File: config.mk
export PLATFORM = asap7
export DESIGN_NAME = fetch_unit
export DESIGN_NICKNAME = d
export VERILOG_FILES = /design/src/rtl/cpu_pkg.sv /design/src/rtl/fetch_buffer.sv /design/src/rtl/fetch_unit.sv
export SDC_FILE = /design/constraint.sdc
export NUM_CORES = 1
export LEC_CHECK = 0
export BUFFER_PORTS_ARGS = -buffer_cell BUFx2_ASAP7_75t_R
export CORE_MARGIN = 2
export CORE_UTILIZATION = 53
export CORNER = TC
export DETAILED_ROUTE_END_ITERATION = 16
export PLACE_DENSITY = 0.85
export SETUP_SLACK_MARGIN = 30.0
export SYNTH_ARGS = -nofsm -noshare
export SYNTH_HDL_FRONTEND = slang
export SYNTH_HIERARCHICAL = 1
export SYNTH_MINIMUM_KEEP_SIZE = 0
export SYNTH_SLANG_ARGS = --single-unit
File: constraint.sdc
# times in ps, capacitances in fF
create_clock -name clk -period 540 [get_ports clk]
set_input_delay 108 -clock clk [delete_from_list [all_inputs] [get_ports clk]]
set_output_delay 108 -clock clk [all_outputs]
set_load 0.5 [all_outputs]
File: src/rtl/cpu_pkg.sv
// Shared CPU definitions: word width, PC step, NOP encoding, fetch state and
// fetch buffer entry layout.
package cpu_pkg;

  localparam int unsigned       WORD_W    = 32;
  localparam logic [WORD_W-1:0] PC_STEP   = 32'd4;
  localparam logic [WORD_W-1:0] NOP_INSTR = 32'h0000_0000;

  typedef enum logic {
    FS_RUN  = 1'b0,
    FS_KILL = 1'b1
  } fetch_state_e;

  typedef struct packed {
    logic [WORD_W-1:0] pc;
    logic [WORD_W-1:0] instr;
  } fetch_entry_t;

  function automatic logic [WORD_W-1:0] word_align(input logic [WORD_W-1:0] addr);
    return {addr[WORD_W-1:2], 2'b00};
  endfunction

endpackage

File: src/rtl/fetch_buffer.sv
// Instruction buffer: DEPTH-entry FIFO of {pc, instr} with push/pop/flush.
// Push into a full buffer is accepted only when a pop frees a slot that cycle.
module fetch_buffer
  import cpu_pkg::*;
#(
  parameter int unsigned DEPTH = 2
) (
  input  logic                   clk,
  input  logic                   rst,
  input  logic                   push_i,
  input  fetch_entry_t           push_entry_i,
  input  logic                   pop_i,
  input  logic                   flush_i,
  output fetch_entry_t           head_o,
  output logic [$clog2(DEPTH):0] count_o,
  output logic                   full_o,
  output logic                   empty_o
);

  localparam int unsigned      PTR_W    = $clog2(DEPTH);
  localparam logic [PTR_W:0]   FULL_CNT = (PTR_W + 1)'(DEPTH);

  fetch_entry_t     mem_q [DEPTH];
  fetch_entry_t     mem_d [DEPTH];
  logic [PTR_W-1:0] rd_ptr_q, rd_ptr_d;
  logic [PTR_W-1:0] wr_ptr_q, wr_ptr_d;
  logic [PTR_W:0]   count_q, count_d;
  logic             do_push, do_pop;

  always_comb begin
    full_o   = (count_q == FULL_CNT);
    empty_o  = (count_q == '0);
    do_pop   = pop_i && !empty_o;
    do_push  = push_i && (!full_o || do_pop);
    mem_d    = mem_q;
    rd_ptr_d = rd_ptr_q;
    wr_ptr_d = wr_ptr_q;
    count_d  = count_q;
    if (flush_i) begin
      rd_ptr_d = '0;
      wr_ptr_d = '0;
      count_d  = '0;
    end else begin
      if (do_push) begin
        mem_d[wr_ptr_q] = push_entry_i;
        wr_ptr_d        = wr_ptr_q + 1'b1;
      end
      if (do_pop) begin
        rd_ptr_d = rd_ptr_q + 1'b1;
      end
      case ({do_push, do_pop})
        2'b10:   count_d = count_q + 1'b1;
        2'b01:   count_d = count_q - 1'b1;
        default: count_d = count_q;
      endcase
    end
  end

  always_ff @(posedge clk or posedge rst) begin
    if (rst) begin
      for (int unsigned i = 0; i < DEPTH; i++) begin
        mem_q[i] <= '0;
      end
      rd_ptr_q <= '0;
      wr_ptr_q <= '0;
      count_q  <= '0;
    end else begin
      mem_q    <= mem_d;
      rd_ptr_q <= rd_ptr_d;
      wr_ptr_q <= wr_ptr_d;
      count_q  <= count_d;
    end
  end

  assign head_o  = mem_q[rd_ptr_q];
  assign count_o = count_q;

endmodule

File: src/rtl/fetch_unit.sv
// Instruction fetch stage: PC ownership, imem req/ack, buffered IR output and
// redirect flush. Define FETCH_BYPASS_EN for zero-latency forwarding into an empty buffer.
module fetch_unit
  import cpu_pkg::*;
#(
  parameter logic [31:0] RESET_PC = 32'h0000_0000,
  parameter int unsigned DEPTH    = 2
) (
  input  logic        clk,
  input  logic        rst,
  output logic        imem_req_o,
  output logic [31:0] imem_addr_o,
  input  logic        imem_ack_i,
  input  logic [31:0] imem_data_i,
  input  logic        redirect_i,
  input  logic [31:0] redirect_pc_i,
  output logic [31:0] ir_o,
  output logic [31:0] pc_o,
  output logic        ir_valid_o,
  input  logic        ir_ready_i
);

  localparam int unsigned CNT_W = $clog2(DEPTH) + 1;

  fetch_state_e      state_q, state_d;
  logic [WORD_W-1:0] fetch_pc_q, fetch_pc_d;
  logic [WORD_W-1:0] pending_pc_q, pending_pc_d;
  logic [WORD_W-1:0] redirect_pc;

  fetch_entry_t      push_entry, head;
  logic              buf_push, buf_pop, buf_flush;
  logic              buf_full, buf_empty;
  logic [CNT_W-1:0]  buf_count;
  logic              pop, ack_v, bypass;

  fetch_buffer #(
    .DEPTH (DEPTH)
  ) u_buf (
    .clk          (clk),
    .rst          (rst),
    .push_i       (buf_push),
    .push_entry_i (push_entry),
    .pop_i        (buf_pop),
    .flush_i      (buf_flush),
    .head_o       (head),
    .count_o      (buf_count),
    .full_o       (buf_full),
    .empty_o      (buf_empty)
  );

  always_comb begin
    redirect_pc = word_align(redirect_pc_i);
    push_entry  = '{pc: fetch_pc_q, instr: imem_data_i};

`ifdef FETCH_BYPASS_EN
    // Raw ack is safe here: an empty buffer in RUN always has a request up.
    bypass = !rst && (state_q == FS_RUN) && buf_empty && !redirect_i && imem_ack_i;
    if (bypass) begin
      ir_o       = imem_data_i;
      pc_o       = fetch_pc_q;
      ir_valid_o = 1'b1;
    end else begin
      ir_o       = head.instr;
      pc_o       = head.pc;
      ir_valid_o = (state_q == FS_RUN) && (buf_count != '0);
    end
`else
    bypass     = 1'b0;
    ir_o       = head.instr;
    pc_o       = head.pc;
    ir_valid_o = (state_q == FS_RUN) && (buf_count != '0);
`endif

    pop         = ir_valid_o && ir_ready_i;
    buf_pop     = pop && !bypass;
    imem_addr_o = fetch_pc_q;
    imem_req_o  = !rst && ((state_q == FS_KILL) || !buf_full || pop);
    ack_v       = imem_ack_i && imem_req_o;

    state_d      = state_q;
    fetch_pc_d   = fetch_pc_q;
    pending_pc_d = pending_pc_q;
    buf_flush    = redirect_i;
    buf_push     = 1'b0;

    case (state_q)
      FS_RUN: begin
        if (redirect_i) begin
          // An unanswered request must complete at its old address; its data is wrong-path.
          if (imem_req_o && !ack_v) begin
            state_d      = FS_KILL;
            pending_pc_d = redirect_pc;
          end else begin
            fetch_pc_d = redirect_pc;
          end
        end else if (ack_v) begin
          buf_push   = !(bypass && ir_ready_i);
          fetch_pc_d = fetch_pc_q + PC_STEP;
        end
      end
      FS_KILL: begin
        if (redirect_i) begin
          pending_pc_d = redirect_pc;
        end
        if (ack_v) begin
          state_d    = FS_RUN;
          fetch_pc_d = redirect_i ? redirect_pc : pending_pc_q;
        end
      end
      default: state_d = FS_RUN;
    endcase
  end

  always_ff @(posedge clk or posedge rst) begin
    if (rst) begin
      state_q      <= FS_RUN;
      fetch_pc_q   <= RESET_PC;
      pending_pc_q <= RESET_PC;
    end else begin
      state_q      <= state_d;
      fetch_pc_q   <= fetch_pc_d;
      pending_pc_q <= pending_pc_d;
    end
  end

endmodule

---- After elaboration in Yosys (flattened, before gate mapping) ----
Cells that the tools add are included.
word-level totals
  flip-flop bits (word level) ............. 197
  output and inout bits ................... 98
operators by class
  add/subtract/negate cells ............... 5
  order comparisons ....................... 3
  equality and inequality tests ........... 8
  multiplexer cells ....................... 28
  bitwise logic cells ..................... 4
  reductions and logical operators ........ 23
operators by type and width
  cell                   number
  $mux 64                4
  $mux 32                7
  $bwmux 128             1
  $pmux 32 s2            2
  $demux 64 s1           1
  $add 32x3->32 const B  1
  $mux 1                 10
  $logic_and 1x1->1      8
  $ne 3x3->1 const B     2
  $reduce_bool 2->1      3
  $eq 2x2->1 const B     2
  $ge 2x2->1 const B     2
  $logic_not 1->1        4
  $ne 2x1->1 const B     2
  $not 1->2              2
  $pmux 2 s2             1
  $reduce_and 2->1       2
  $logic_or 1x1->1       3
  $reduce_and 3->1       1
  $reduce_bool 3->1      1
  $add 1x1->1 const B    2
  $add 2x1->2 const B    1
  $eq 2x1->1 const B     1
  $logic_not 2->1        1
  other kinds (6)        7

---- Depth between registers and ports, before layout ----
Gate-level depths: netlist of the first run.
  depth in word-level cells ............... 13
  gate-level depth with buffers ........... 10
  gate-level depth less buffers ........... 9

---- Modules after synthesis ----
The synthesis of the first run kept the hierarchy.
modules (own cells, without submodules)
  module        times used  cells each  area each (sq um)  sequential area each (sq um)
  fetch_buffer  1           729         99.844             50.039
  fetch_unit    1           432         58.655             24.640

---- Least setup slack after synthesis of the first run ----
OpenSTA, ideal clock, no wires.
  path type ............................... input -> register
  start point ............................. in rst
  end point ............................... reg u_buf.wr_ptr_q
  arrival ................................. 549.5 ps
  data required time ...................... 515.3 ps
  path slack .............................. -34.2 ps
  stages .................................. 8
  path buffers ............................ 2
  cell sequence ........................... INVx1 > OA211x2 > AND2x2 > OA31x2 > BUFx6f > BUFx4f > OR3x1 > NAND2x1
on the way
  word-level cells in the longest chain between the ends .. 8
ends and longest elaborated chain
  what                                line                source
  start, declared                     fetch_unit.sv:10    input logic rst,
  $logic_not 1->1 (no source line)    --
  $logic_and 1x1->1                   fetch_unit.sv:77    imem_req_o = !rst && ((state_q == FS_KILL) || !buf_full || pop);
  $logic_and 1x1->1                   fetch_unit.sv:78    ack_v = imem_ack_i && imem_req_o;
  $mux 1                              fetch_unit.sv:96    end else if (ack_v) begin
  $mux 1                              fetch_unit.sv:88    if (redirect_i) begin
  $mux 1                              fetch_unit.sv:86    case (state_q)
  named net buf_push                  fetch_unit.sv:31    logic buf_push, buf_pop, buf_flush;
  $logic_and 1x1->1                   fetch_buffer.sv:34  do_push = push_i && (!full_o || do_pop);
  $reduce_bool 2->1 (no source line)  --
  end signal, assigned                fetch_buffer.sv:70  wr_ptr_q <= wr_ptr_d;
  end, declared                       fetch_buffer.sv:26  logic [PTR_W-1:0] wr_ptr_q, wr_ptr_d;
The timed path passes the listed nets, and every way through them passes these cells.
A chain may end at the register's enable or synchronous reset.

---- Worst setup path in the final report of the first run ----
  start point ............................. reg u_buf.rd_ptr_q
  end point ............................... out pc_o[25]
on the way
  word-level cells in the longest chain between the ends .. 4
ends and longest elaborated chain
  what                                        line                source
  start, declared                             fetch_buffer.sv:25  logic [PTR_W-1:0] rd_ptr_q, rd_ptr_d;
  start signal, assigned                      fetch_buffer.sv:69  rd_ptr_q <= rd_ptr_d;
  $not 1->2 (not written as such)             fetch_buffer.sv:75  assign head_o = mem_q[rd_ptr_q];
  $mux 64 (not written as such) (3 in a row)  fetch_buffer.sv:75
  end, declared                               fetch_unit.sv:18    output logic [31:0] pc_o,
Every way passes these cells. The select of a mux whose other input is x is not followed.

==> results of run 1 <==
synth_stat cells (all sizes together) (11+ instances only):
library cell    n  area share (%)
OA211          24             1.8
OAI21          14             1.0
DFFASRHQN     197              47
OAI22          16             1.5
AOI21          11            0.81
NOR2           11            0.61
INV           193             5.4
NAND2         104             5.8
BUF            87             4.7
OR3            44             2.4
OR4            17             1.1
AO21          146             8.1
OA21          247              16
cells in the final DEF, fill, tap and decap left out, drive strengths merged:
cell | synthesis | layout
OA21 | 247 | 247
AOI21 | 11 | 11
XOR2 | 2 | 2
XNOR2 | 3 | 3
BUF | 87 | 202
INV | 193 | 205
DFFASRHQN | 197 | 197
AND3 | 3 | 3
OA31 | 2 | 2
NOR3 | 2 | 2
AND4 | 2 | 2
AOI221 | 2 | 2
OA211 | 24 | 24
NAND2 | 104 | 104
AO22 | 6 | 6
OR5 | 8 | 8
OAI21 | 14 | 14
AOI211 | 1 | 1
OR4 | 17 | 17
OR2 | 4 | 4
NOR2 | 11 | 11
TIEHI | 2 | 197
OAI22 | 16 | 16
AO221 | 3 | 3
CKINVDC | 0 | 2
OR3 | 44 | 44
AND2 | 10 | 10
AO21 | 146 | 146
layer usage:
metal | vias to the layer above | part of all wire (%) | wire length [µm] | GRT usage (%)
M7 | - | 0 | 0 | 0
M6 | 0 | 0 | 0 | 0
M5 | 0 | 2.6 | 92 | 1.92
M4 | 105 | 13 | 448 | 3.13
M3 | 852 | 49 | 1740 | 18.8
M2 | 6290 | 36 | 1280 | 22.1
M1 | 4279 | - | - | -
stage by stage:
step | util [%] | worst slack (ps) | hold WS, ps
after CTS | 62.3 | 79.8 | 35.9
after floorplan | - | 76.2 | 55.2
after global placement | 60.5 | 93.2 | 57.3
after detailed placement | 60.5 | 92.1 | 57.5
final | 62.3 | 70.8 | 38.1
after global routing | 62.3 | 58.5 | 34.2
power by group:
group          total (mW)  switching [mW]  internal, mW
combinational       0.507           0.214         0.292
sequential          0.567          0.0735         0.493
clock               0.313           0.169         0.144
sequential cells by signal, indices dropped and copies added, names as in the netlist:
register	count
pending_pc_q	32
u_buf/count_o	2
u_buf/wr_ptr_q	1
imem_addr_o	32
u_buf/mem_q	128
state_q	1
u_buf/rd_ptr_q	1
worst register-to-register path: cells and delay by family (launching register included):
family | cells | stage delay (ps)
flip-flops | 1 | 84
AND/OR/NAND/NOR | 2 | 68
AO/OA/AOI/OAI | 4 | 179
buffers and inverters | 2 | 117
kinds of logic (layout without fill, tap and decap cells):
kind of cell | Yosys count | after routing | synth area share [%]
AOI/OAI and AO/OA | 472 | 472 | 30.5
xor gates and xnor gates | 5 | 5 | 0.506
buffers and inverters | 280 | 409 | 10.1
DFF | 197 | 197 | 47.1
other | 2 | 197 | 0.0552
and+or+nand+nor | 205 | 205 | 11.8
path summary, 6_finish.rpt:
| kind | start | endpoint | slack (ps) | cells after the start |
|---|---|---|---|---|
| max | u_buf/rd_ptr_q$_DFFE_PP0P_ | pc_o[25] | 71 | 4 |
| min | redirect_i | u_buf/count_o[0]$_DFFE_PP0P_ | 38 | 2 |
| max reg2reg | u_buf/count_o[1]$_DFFE_PP0P_ | u_buf/mem_q[61]$_DFFE_PP0P_ | 71 | 8 |
| min reg2reg | pending_pc_q[1]$_DFFE_PP0P_ | imem_addr_o[1]$_DFFE_PP0P_ | 57 | 1 |
| max in group asynchronous | rst | u_buf/mem_q[121]$_DFFE_PP0P_ | 322 | 3 |
| min in group asynchronous | rst | u_buf/mem_q[97]$_DFFE_PP0P_ | 54 | 2 |
cell type report:
class	count	share of cell area (%)
Sequential cell	197	40.9
Tie cell	197	4.72
Timing Repair Buffer	184	7.73
Multi-Input combinational cell	682	37.1
Inverter	193	4.68
Tap cell	126	2.01
Clock inverter	14	0.911
Clock buffer	18	1.89
==> qor.txt, run 1 <==
CP delay by family, top: flip-flops
Drt pass-1 iters: 4
Distinct cells, synth: 35
1st-iter DRT viols: 354
Setup Buffers After CTS: 0
Root Driver: BUFx4
Final min period: 469 ps
I/O pin cnt: 167
Crit-path slowest cell: DFFASRHQNx1
Seq cells post-synth: 197
Seq/Total Area, Yosys: 47.1%
Vias per inst: 7.15
Final setup TNS: 0 ps
CTS max path bufs: 2
Final WL: 3570 µm
Port Buffers: 164
Global Route Usage Sum: 9.39%
Critical path endpoint category: output port
Cts repair resizes: 0
Seq. cell area: 74.7 µm²
Worst Hold Class: input port to flop
Post-Layout Cell Count: 1611
Synth Area per Inst: 0.137 µm²
Tot Pwr: 1.39 mW
Largest net degree at the start of global routing: 95
Die area: 453 µm²
DRT antenna net count: 0
Row count: 63
Max VDD drop: 0.00363 V
CTS Buf Count: 17
H-tree level count: 4
Crit path launch type: flop
Status: finished, final reports clean
GR Overflow Total: 0
HPWL after DPL: 2410 µm
Rel. slew slack: 22.7%
Slew @ Worst Pin: 247 ps
Ys async rst share: 100%
Worst path bufs/invs: 2
RD Place Congestion: 0.559
P&R area growth vs syn: 15.1%
Max Freq: 2.13 GHz
Nets: 1541
Kind of critical path: flop to output port
CP Data Arrival Time: 361 ps
Placed cell count: 1579
Filler instances: 1463
Num Clock Sinks: 197
CTS tree: done
Die Ht: 21.3 µm
Final cycle utilization of the critical path: 86.9%
# Max-Cap Violations: 0
Die W: 21.3 µm
Warnings from Yosys: 33
CP max FO: 94
Via count: 11500
Final non-filler cell area: 182 µm²
Leakage: 122 nW
Syn Std Cell Area: 158 µm²
Slowest Stage Delay on Critical Path: 65 ps
# hold bufs at CTS: 0
Clock Skew: 6.63 ps
Core area: 293 µm²
Mapped Cells: 1161
Dpl cell area: 177 µm²
Setup violators final: 0
Vias in the first global route: 10500
Clk slew on worst S/H paths: 19 ps
DR WL/cell: 2.21 µm
Multi-input gate area: 67.8 µm²
Fin. Hold Viols: 0
Final Max Slew Viols: 0
Clk Latency, worst-skew pair: 88 ps
Cell Pwr Density: 7600 mW/mm²
Proportion of layout cells with a drive suffix above 1: 34.7%
DRC errors left: 0
ANT cells: 0
RSZ-0062 raised after global routing: no
First-pass GRT wire length: 5620 µm
Crit path cell chain: BUFx6f -> NAND2x1 -> OA21x2 -> BUFx2
Starting Density: 54.1%
Crit path required time: 432 ps
Primary FF master, synth: DFFASRHQNx1
Note: power is estimated with default switching activity, not from simulation.
==> run 2: changes to the inputs <==
clock period = 420 ps   (was 540 ps; I/O delays follow)
==> qor.txt, run 2 (same netlist as run 1, synthesis figures left out) <==
Status: finished, final reports clean (unchanged)
Clk Latency, worst-skew pair: 88 ps (about the same)
Crit-path slowest cell: DFFASRHQNx1 (unchanged)
Crit path required time: 336 ps (was 432 ps)
Most common cell after layout, fill and taps aside: OA21x2 (unchanged)
Die area: 453 µm² (unchanged)
CP delay by family, top: flip-flops (unchanged)
Setup slack after layout: 34.7 ps (was 70.8 ps)
CP max FO: 82 (was 94)
Clock Skew: 7.52 ps (was 6.63 ps)
Crit path launch type: flop (unchanged)
Final setup TNS: 0 ps (unchanged)
Fin. Hold Viols: 0 (unchanged)
Starting Density: 54.1% (unchanged)
Largest net degree at the start of global routing: 83 (was 95)
Root Driver: BUFx4 (unchanged)
DR WL/cell: 2.22 µm (was 2.21 µm)
Worst path bufs/invs: 2 (unchanged)
Die W: 21.3 µm (unchanged)
# hold bufs at CTS: 0 (unchanged)
CTS Buf Count: 17 (unchanged)
CTS tree: done (unchanged)
Slowest Stage Delay on Critical Path: 64 ps (was 65 ps)
Clk slew on worst S/H paths: 21 ps (was 19 ps)
RSZ-0062 raised after global routing: yes (was no)
1st-iter DRT viols: 339 (was 354)
Slew @ Worst Pin: 226 ps (was 247 ps)
P&R area growth vs syn: 15.9% (was 15.1%)
Proportion of layout cells with a drive suffix above 1: 35.4% (was 34.7%)
Via count: 11700 (was 11500)
Crit path cell chain: BUFx10 -> NAND2x1 -> OA21x2 -> BUFx2 (was BUFx6f -> NAND2x1 -> OA21x2 -> BUFx2)
Final cycle utilization of the critical path: 91.7%
Final min period: 385 ps
Leakage: 125 nW (was 122 nW)
Global Route Usage Sum: 9.40% (was 9.39%)
DRT antenna net count: 0 (unchanged)
HPWL after DPL: 2450 µm (was 2410 µm)
Drt pass-1 iters: 4 (unchanged)
Nets: 1552 (was 1541)
Final WL: 3590 µm (was 3570 µm)
# Max-Cap Violations: 0 (unchanged)
Largest register FFs: 128 (unchanged)
RD Place Congestion: 0.562 (was 0.559)
Row count: 63 (unchanged)
Worst hold slack: 18.8 ps (was 38.1 ps)
Max Freq: 2.60 GHz
Kind of critical path: flop to output port (unchanged)
Most flops, register: u_buf/mem_q (unchanged)
GR Overflow Total: 0 (unchanged)
Die Ht: 21.3 µm (unchanged)
DRC errors left: 0 (unchanged)
CTS max path bufs: 2 (unchanged)
I/O pin cnt: 167 (unchanged)
Rel. slew slack: 29.3% (was 22.7%)
Cell Pwr Density: 9670 mW/mm² (was 7600 mW/mm²)
Core area: 293 µm² (unchanged)
Critical path endpoint category: output port (unchanged)
Num Clock Sinks: 197 (unchanged)
ANT cells: 0 (unchanged)
Max VDD drop: 0.00447 V (was 0.00363 V)
Port Buffers: 164 (unchanged)
Most frequent cells in the layout: OA21x2 (247), DFFASRHQNx1 (197), TIEHIx1 (197) (unchanged)
Vias in the first global route: 10500 (about the same)
DP Worst Slack: 20.6 ps (was 92.1 ps)
Post-Layout Cell Count: 1618 (was 1611)
Final Max Slew Viols: 0 (unchanged)
Placed cell count: 1588 (was 1579)
CP Data Arrival Time: 301 ps (was 361 ps)
Vias per inst: 7.24 (was 7.15)
H-tree level count: 4 (unchanged)
Setup violators final: 0 (unchanged)
Worst Hold Class: input port to flop (unchanged)
First-pass GRT wire length: 5620 µm (about the same)
run 2: area by class of cell:
| class | instances | area, µm² |
|---|---|---|
| clock buffers | 20 | 3.72 |
| flip-flops and latches | 197 | 74.7 |
| fillers | 1543 | 109 |
| inverters | 193 | 8.60 |
| tie cells | 197 | 8.62 |
| repair buffers | 195 | 15.6 |
| well taps | 126 | 3.67 |
| multi-input cells | 682 | 68.1 |
| clock inverters | 8 | 0.671 |
run 2: final timing paths:
| kind | from | endpoint | slack (ps) | cells after the start |
|---|---|---|---|---|
| max in group asynchronous | rst | u_buf/mem_q[73]$_DFFE_PP0P_ | 264 | 3 |
| max | u_buf/rd_ptr_q$_DFFE_PP0P_ | pc_o[21] | 35 | 4 |
| max reg2reg | u_buf/count_o[0]$_DFFE_PP0P_ | u_buf/wr_ptr_q$_DFFE_PP0P_ | 42 | 8 |
| min reg2reg | imem_addr_o[31]$_DFFE_PP0P_ | imem_addr_o[31]$_DFFE_PP0P_ | 58 | 1 |
| min in group asynchronous | rst | u_buf/mem_q[33]$_DFFE_PP0P_ | 30 | 2 |
| min | redirect_pc_i[4] | pending_pc_q[4]$_DFFE_PP0P_ | 19 | 2 |
run 2: through the flow:
step | power [mW] | utilization (%) | instance area (µm²)
final | 1.78 | 62.7 | 184
after global routing | 1.84 | 62.7 | 184
after CTS | 1.78 | 62.5 | 183
after detailed placement | 1.40 | 60.9 | 178
after global placement | 1.39 | 60.9 | 178
after floorplan | 1.23 | - | 167
run 2: power by group:
group          internal (mW)  switching (mW)
combinational          0.381           0.279
clock                  0.190           0.196
sequential             0.635          0.0955
total                   1.21           0.570
run 2: what timing repair did:
item	4_1_cts	5_1_grt
setup buffers	0	2
setup endpoints to repair	82	180
resized for setup	10	11
pin swaps	0	1
run 2: layer usage:
metal  GRT usage (%)  routed length [µm]  up-vias
M7                 0                   0        -
M6                 0                   0        2
M5              1.82                  92        3
M4              3.06                 491      120
M3              18.5                1730      914
M2              22.7                1270     6373
M1                 -                   -     4297
==> run 3: changes to the inputs <==
==> constraint.sdc (replaced) <==
# times in ps, capacitances in fF
create_clock -name clk -period 420 [get_ports clk]
set_input_delay 42 -clock clk [delete_from_list [all_inputs] [get_ports clk]]
set_output_delay 42 -clock clk [all_outputs]
set_load 0.5 [all_outputs]
==> qor.txt, run 3 (same netlist as run 1, synthesis figures left out) <==
P_sw: 575 µW (was 570 µW)
RSZ-0062 raised after global routing: no (was yes)
RD Place Congestion: 0.558 (was 0.562)
CP Data Arrival Time: 448 ps (was 301 ps)
Root Driver: BUFx4 (unchanged)
Critical path endpoint category: flop (was output port)
Reg-to-Reg Start: imem_addr_o[2]$_DFFE_PP0P_ (was u_buf/count_o[0]$_DFFE_PP0P_)
P&R area growth vs syn: 21.3% (was 15.9%)
GRT Max-Usage Layer: M2 (unchanged)
# Max-Cap Violations: 0 (unchanged)
Reg power frac: 40.5% (was 41.1%)
Core area: 293 µm² (unchanged)
DR WL/cell: 2.11 µm (was 2.22 µm)
Setup slack after layout: 36.3 ps (was 34.7 ps)
Final cycle utilization of the critical path: 91.4% (was 91.7%)
Setup violators final: 0 (unchanged)
CP max FO: 24 (was 82)
Clk Latency, worst-skew pair: 87 ps (was 88 ps)
Final setup TNS: 0 ps (unchanged)
M2 GRT Util: 23.1% (was 22.7%)
Final WL: 3680 µm (was 3590 µm)
Crit path launch type: flop (unchanged)
Routing usage on M3: 19.6% (was 18.5%)
Final min period: 384 ps (was 385 ps)
Sw frac: 32.0% (was 32.1%)
DRT antenna net count: 0 (unchanged)
Clock Power Share: 21.8% (was 21.7%)
CTS max path bufs: 2 (unchanged)
Logic pwr share: 37.7% (was 37.2%)
Most common cell after layout, fill and taps aside: BUFx2 (was OA21x2)
Die Ht: 21.3 µm (unchanged)
First-pass GRT wire length: 5850 µm (was 5620 µm)
GR Overflow Total: 0 (unchanged)
Max Freq: 2.61 GHz (was 2.60 GHz)
I/O pin cnt: 167 (unchanged)
Fin. Hold Viols: 0 (unchanged)
Multi-input gate area: 67.8 µm² (was 68.1 µm²)
Port Buffers: 164 (unchanged)
Power Internal: 1.22 mW (was 1.21 mW)
Kind of critical path: flop to flop (was flop to output port)
Filler instances: 1447 (was 1543)
DP Worst Slack: 6.43 ps (was 20.6 ps)
DRC errors left: 0 (unchanged)
Vias per inst: 7.00 (was 7.24)
Most frequent cells in the layout: BUFx2 (294), OA21x2 (247), DFFASRHQNx1 (197), TIEHIx1 (197), INVx1 (189) (was OA21x2 (247), DFFASRHQNx1 (197), TIEHIx1 (197))
Most flops, register: u_buf/mem_q (unchanged)
Rel. slew slack: 24.7% (was 29.3%)
Seq. cell area: 74.7 µm² (unchanged)
Proportion of layout cells with a drive suffix above 1: 40.2% (was 35.4%)
Largest register FFs: 128 (unchanged)
Cell Pwr Density: 9350 mW/mm² (was 9670 mW/mm²)
Largest net degree at the start of global routing: 84 (was 83)
Global Route Usage Sum: 9.73% (was 9.40%)
Row count: 63 (unchanged)
Slew @ Worst Pin: 241 ps (was 226 ps)
Nets: 1679 (was 1552)
CTS tree: done (unchanged)
Die area: 453 µm² (unchanged)
Clock Skew: 6.53 ps (was 7.52 ps)
Die W: 21.3 µm (unchanged)
Status: finished, final reports clean (unchanged)
Leakage: 133 nW (was 125 nW)
Vias in the first global route: 11200 (was 10500)
1st-iter DRT viols: 292 (was 339)
Worst setup path startpoint: imem_addr_o[2]$_DFFE_PP0P_ (was u_buf/rd_ptr_q$_DFFE_PP0P_)
GRT M4 Usage: 3.03% (was 3.06%)
Via count: 12200 (was 11700)
Fin util: 65.6% (was 62.7%)
H-tree level count: 4 (unchanged)
HPWL after DPL: 2450 µm (about the same)
Final Max Slew Viols: 0 (unchanged)
Max VDD drop: 0.00391 V (was 0.00447 V)
Hold Startpoint: redirect_i (was redirect_pc_i[4])
Crit path required time: 484 ps (was 336 ps)
Starting Density: 54.1% (unchanged)
ANT cells: 0 (unchanged)
Placed cell count: 1587 (was 1588)
Post-Layout Cell Count: 1746 (was 1618)
CTS Buf Count: 17 (unchanged)
Num Clock Sinks: 197 (unchanged)
Clk slew on worst S/H paths: 17 ps (was 21 ps)
Worst Hold Class: input port to flop (unchanged)
Drt pass-1 iters: 4 (unchanged)
-- run 3: path summary, 6_finish.rpt --
path / end / slack [ps] / cells after the start
max: imem_addr_o[20]$_DFFE_PP0P_ / 36 / 5
min: u_buf/count_o[1]$_DFFE_PP0P_ / 6 / 4
max reg2reg: imem_addr_o[20]$_DFFE_PP0P_ / 36 / 5
min reg2reg: imem_addr_o[1]$_DFFE_PP0P_ / 56 / 1
max in group asynchronous: u_buf/mem_q[97]$_DFFE_PP0P_ / 272 / 4
min in group asynchronous: u_buf/count_o[0]$_DFFE_PP0P_ / 10 / 3
-- run 3: metal layers --
layer / wire (µm) / up-vias
M1: - / 4552
M2: 1270 / 6586
M3: 1810 / 963
M4: 499 / 117
M5: 90 / 2
M6: 9 / 0
M7: 0 / -
-- run 3: through the flow --
stage | hold slack [ps] | power (mW) | instance area [µm²]
3_3_place_gp | 57.2 | 1.39 | 178
4_1_cts | 4.31 | 1.80 | 192
5_1_grt | 2.03 | 1.86 | 192
3_5_place_dp | 57.1 | 1.40 | 178
2_1_floorplan | 37.5 | 1.23 | 167
6_report | 6.24 | 1.80 | 192
-- run 3: timing repair --
item	4_1_cts	5_1_grt
gates resized for setup	7	0
hold endpoints to repair	118	0
setup buffers	2	0
setup endpoints to repair	103	0
hold buffers	128	0
-- run 3: worst max-delay path, stage by stage (launching register included) --
cell	delay [ps]
DFFASRHQNx1	82
OR5x1	72
OR4x2	86
OR5x1	57
OA211x2	40
OAI22x1	15
-- run 3: power by group through the flow --
stage,logic [mW],clock network [mW],registers [mW]
floorplan,0.503,0,0.726
global placement,0.650,0,0.735
detailed placement,0.658,0,0.738
CTS,0.681,0.393,0.728
global route,0.716,0.410,0.736
finish,0.678,0.393,0.728
-- run 3: layout make-up --
type | count | area share [%]
inverter | 193 | 4.46
tie | 197 | 4.48
timing repair buffer | 322 | 12.7
multi-input combinational | 682 | 35.2
clock inverter | 8 | 0.341
sequential | 197 | 38.8
clock buffer | 21 | 2.01
tap | 126 | 1.91
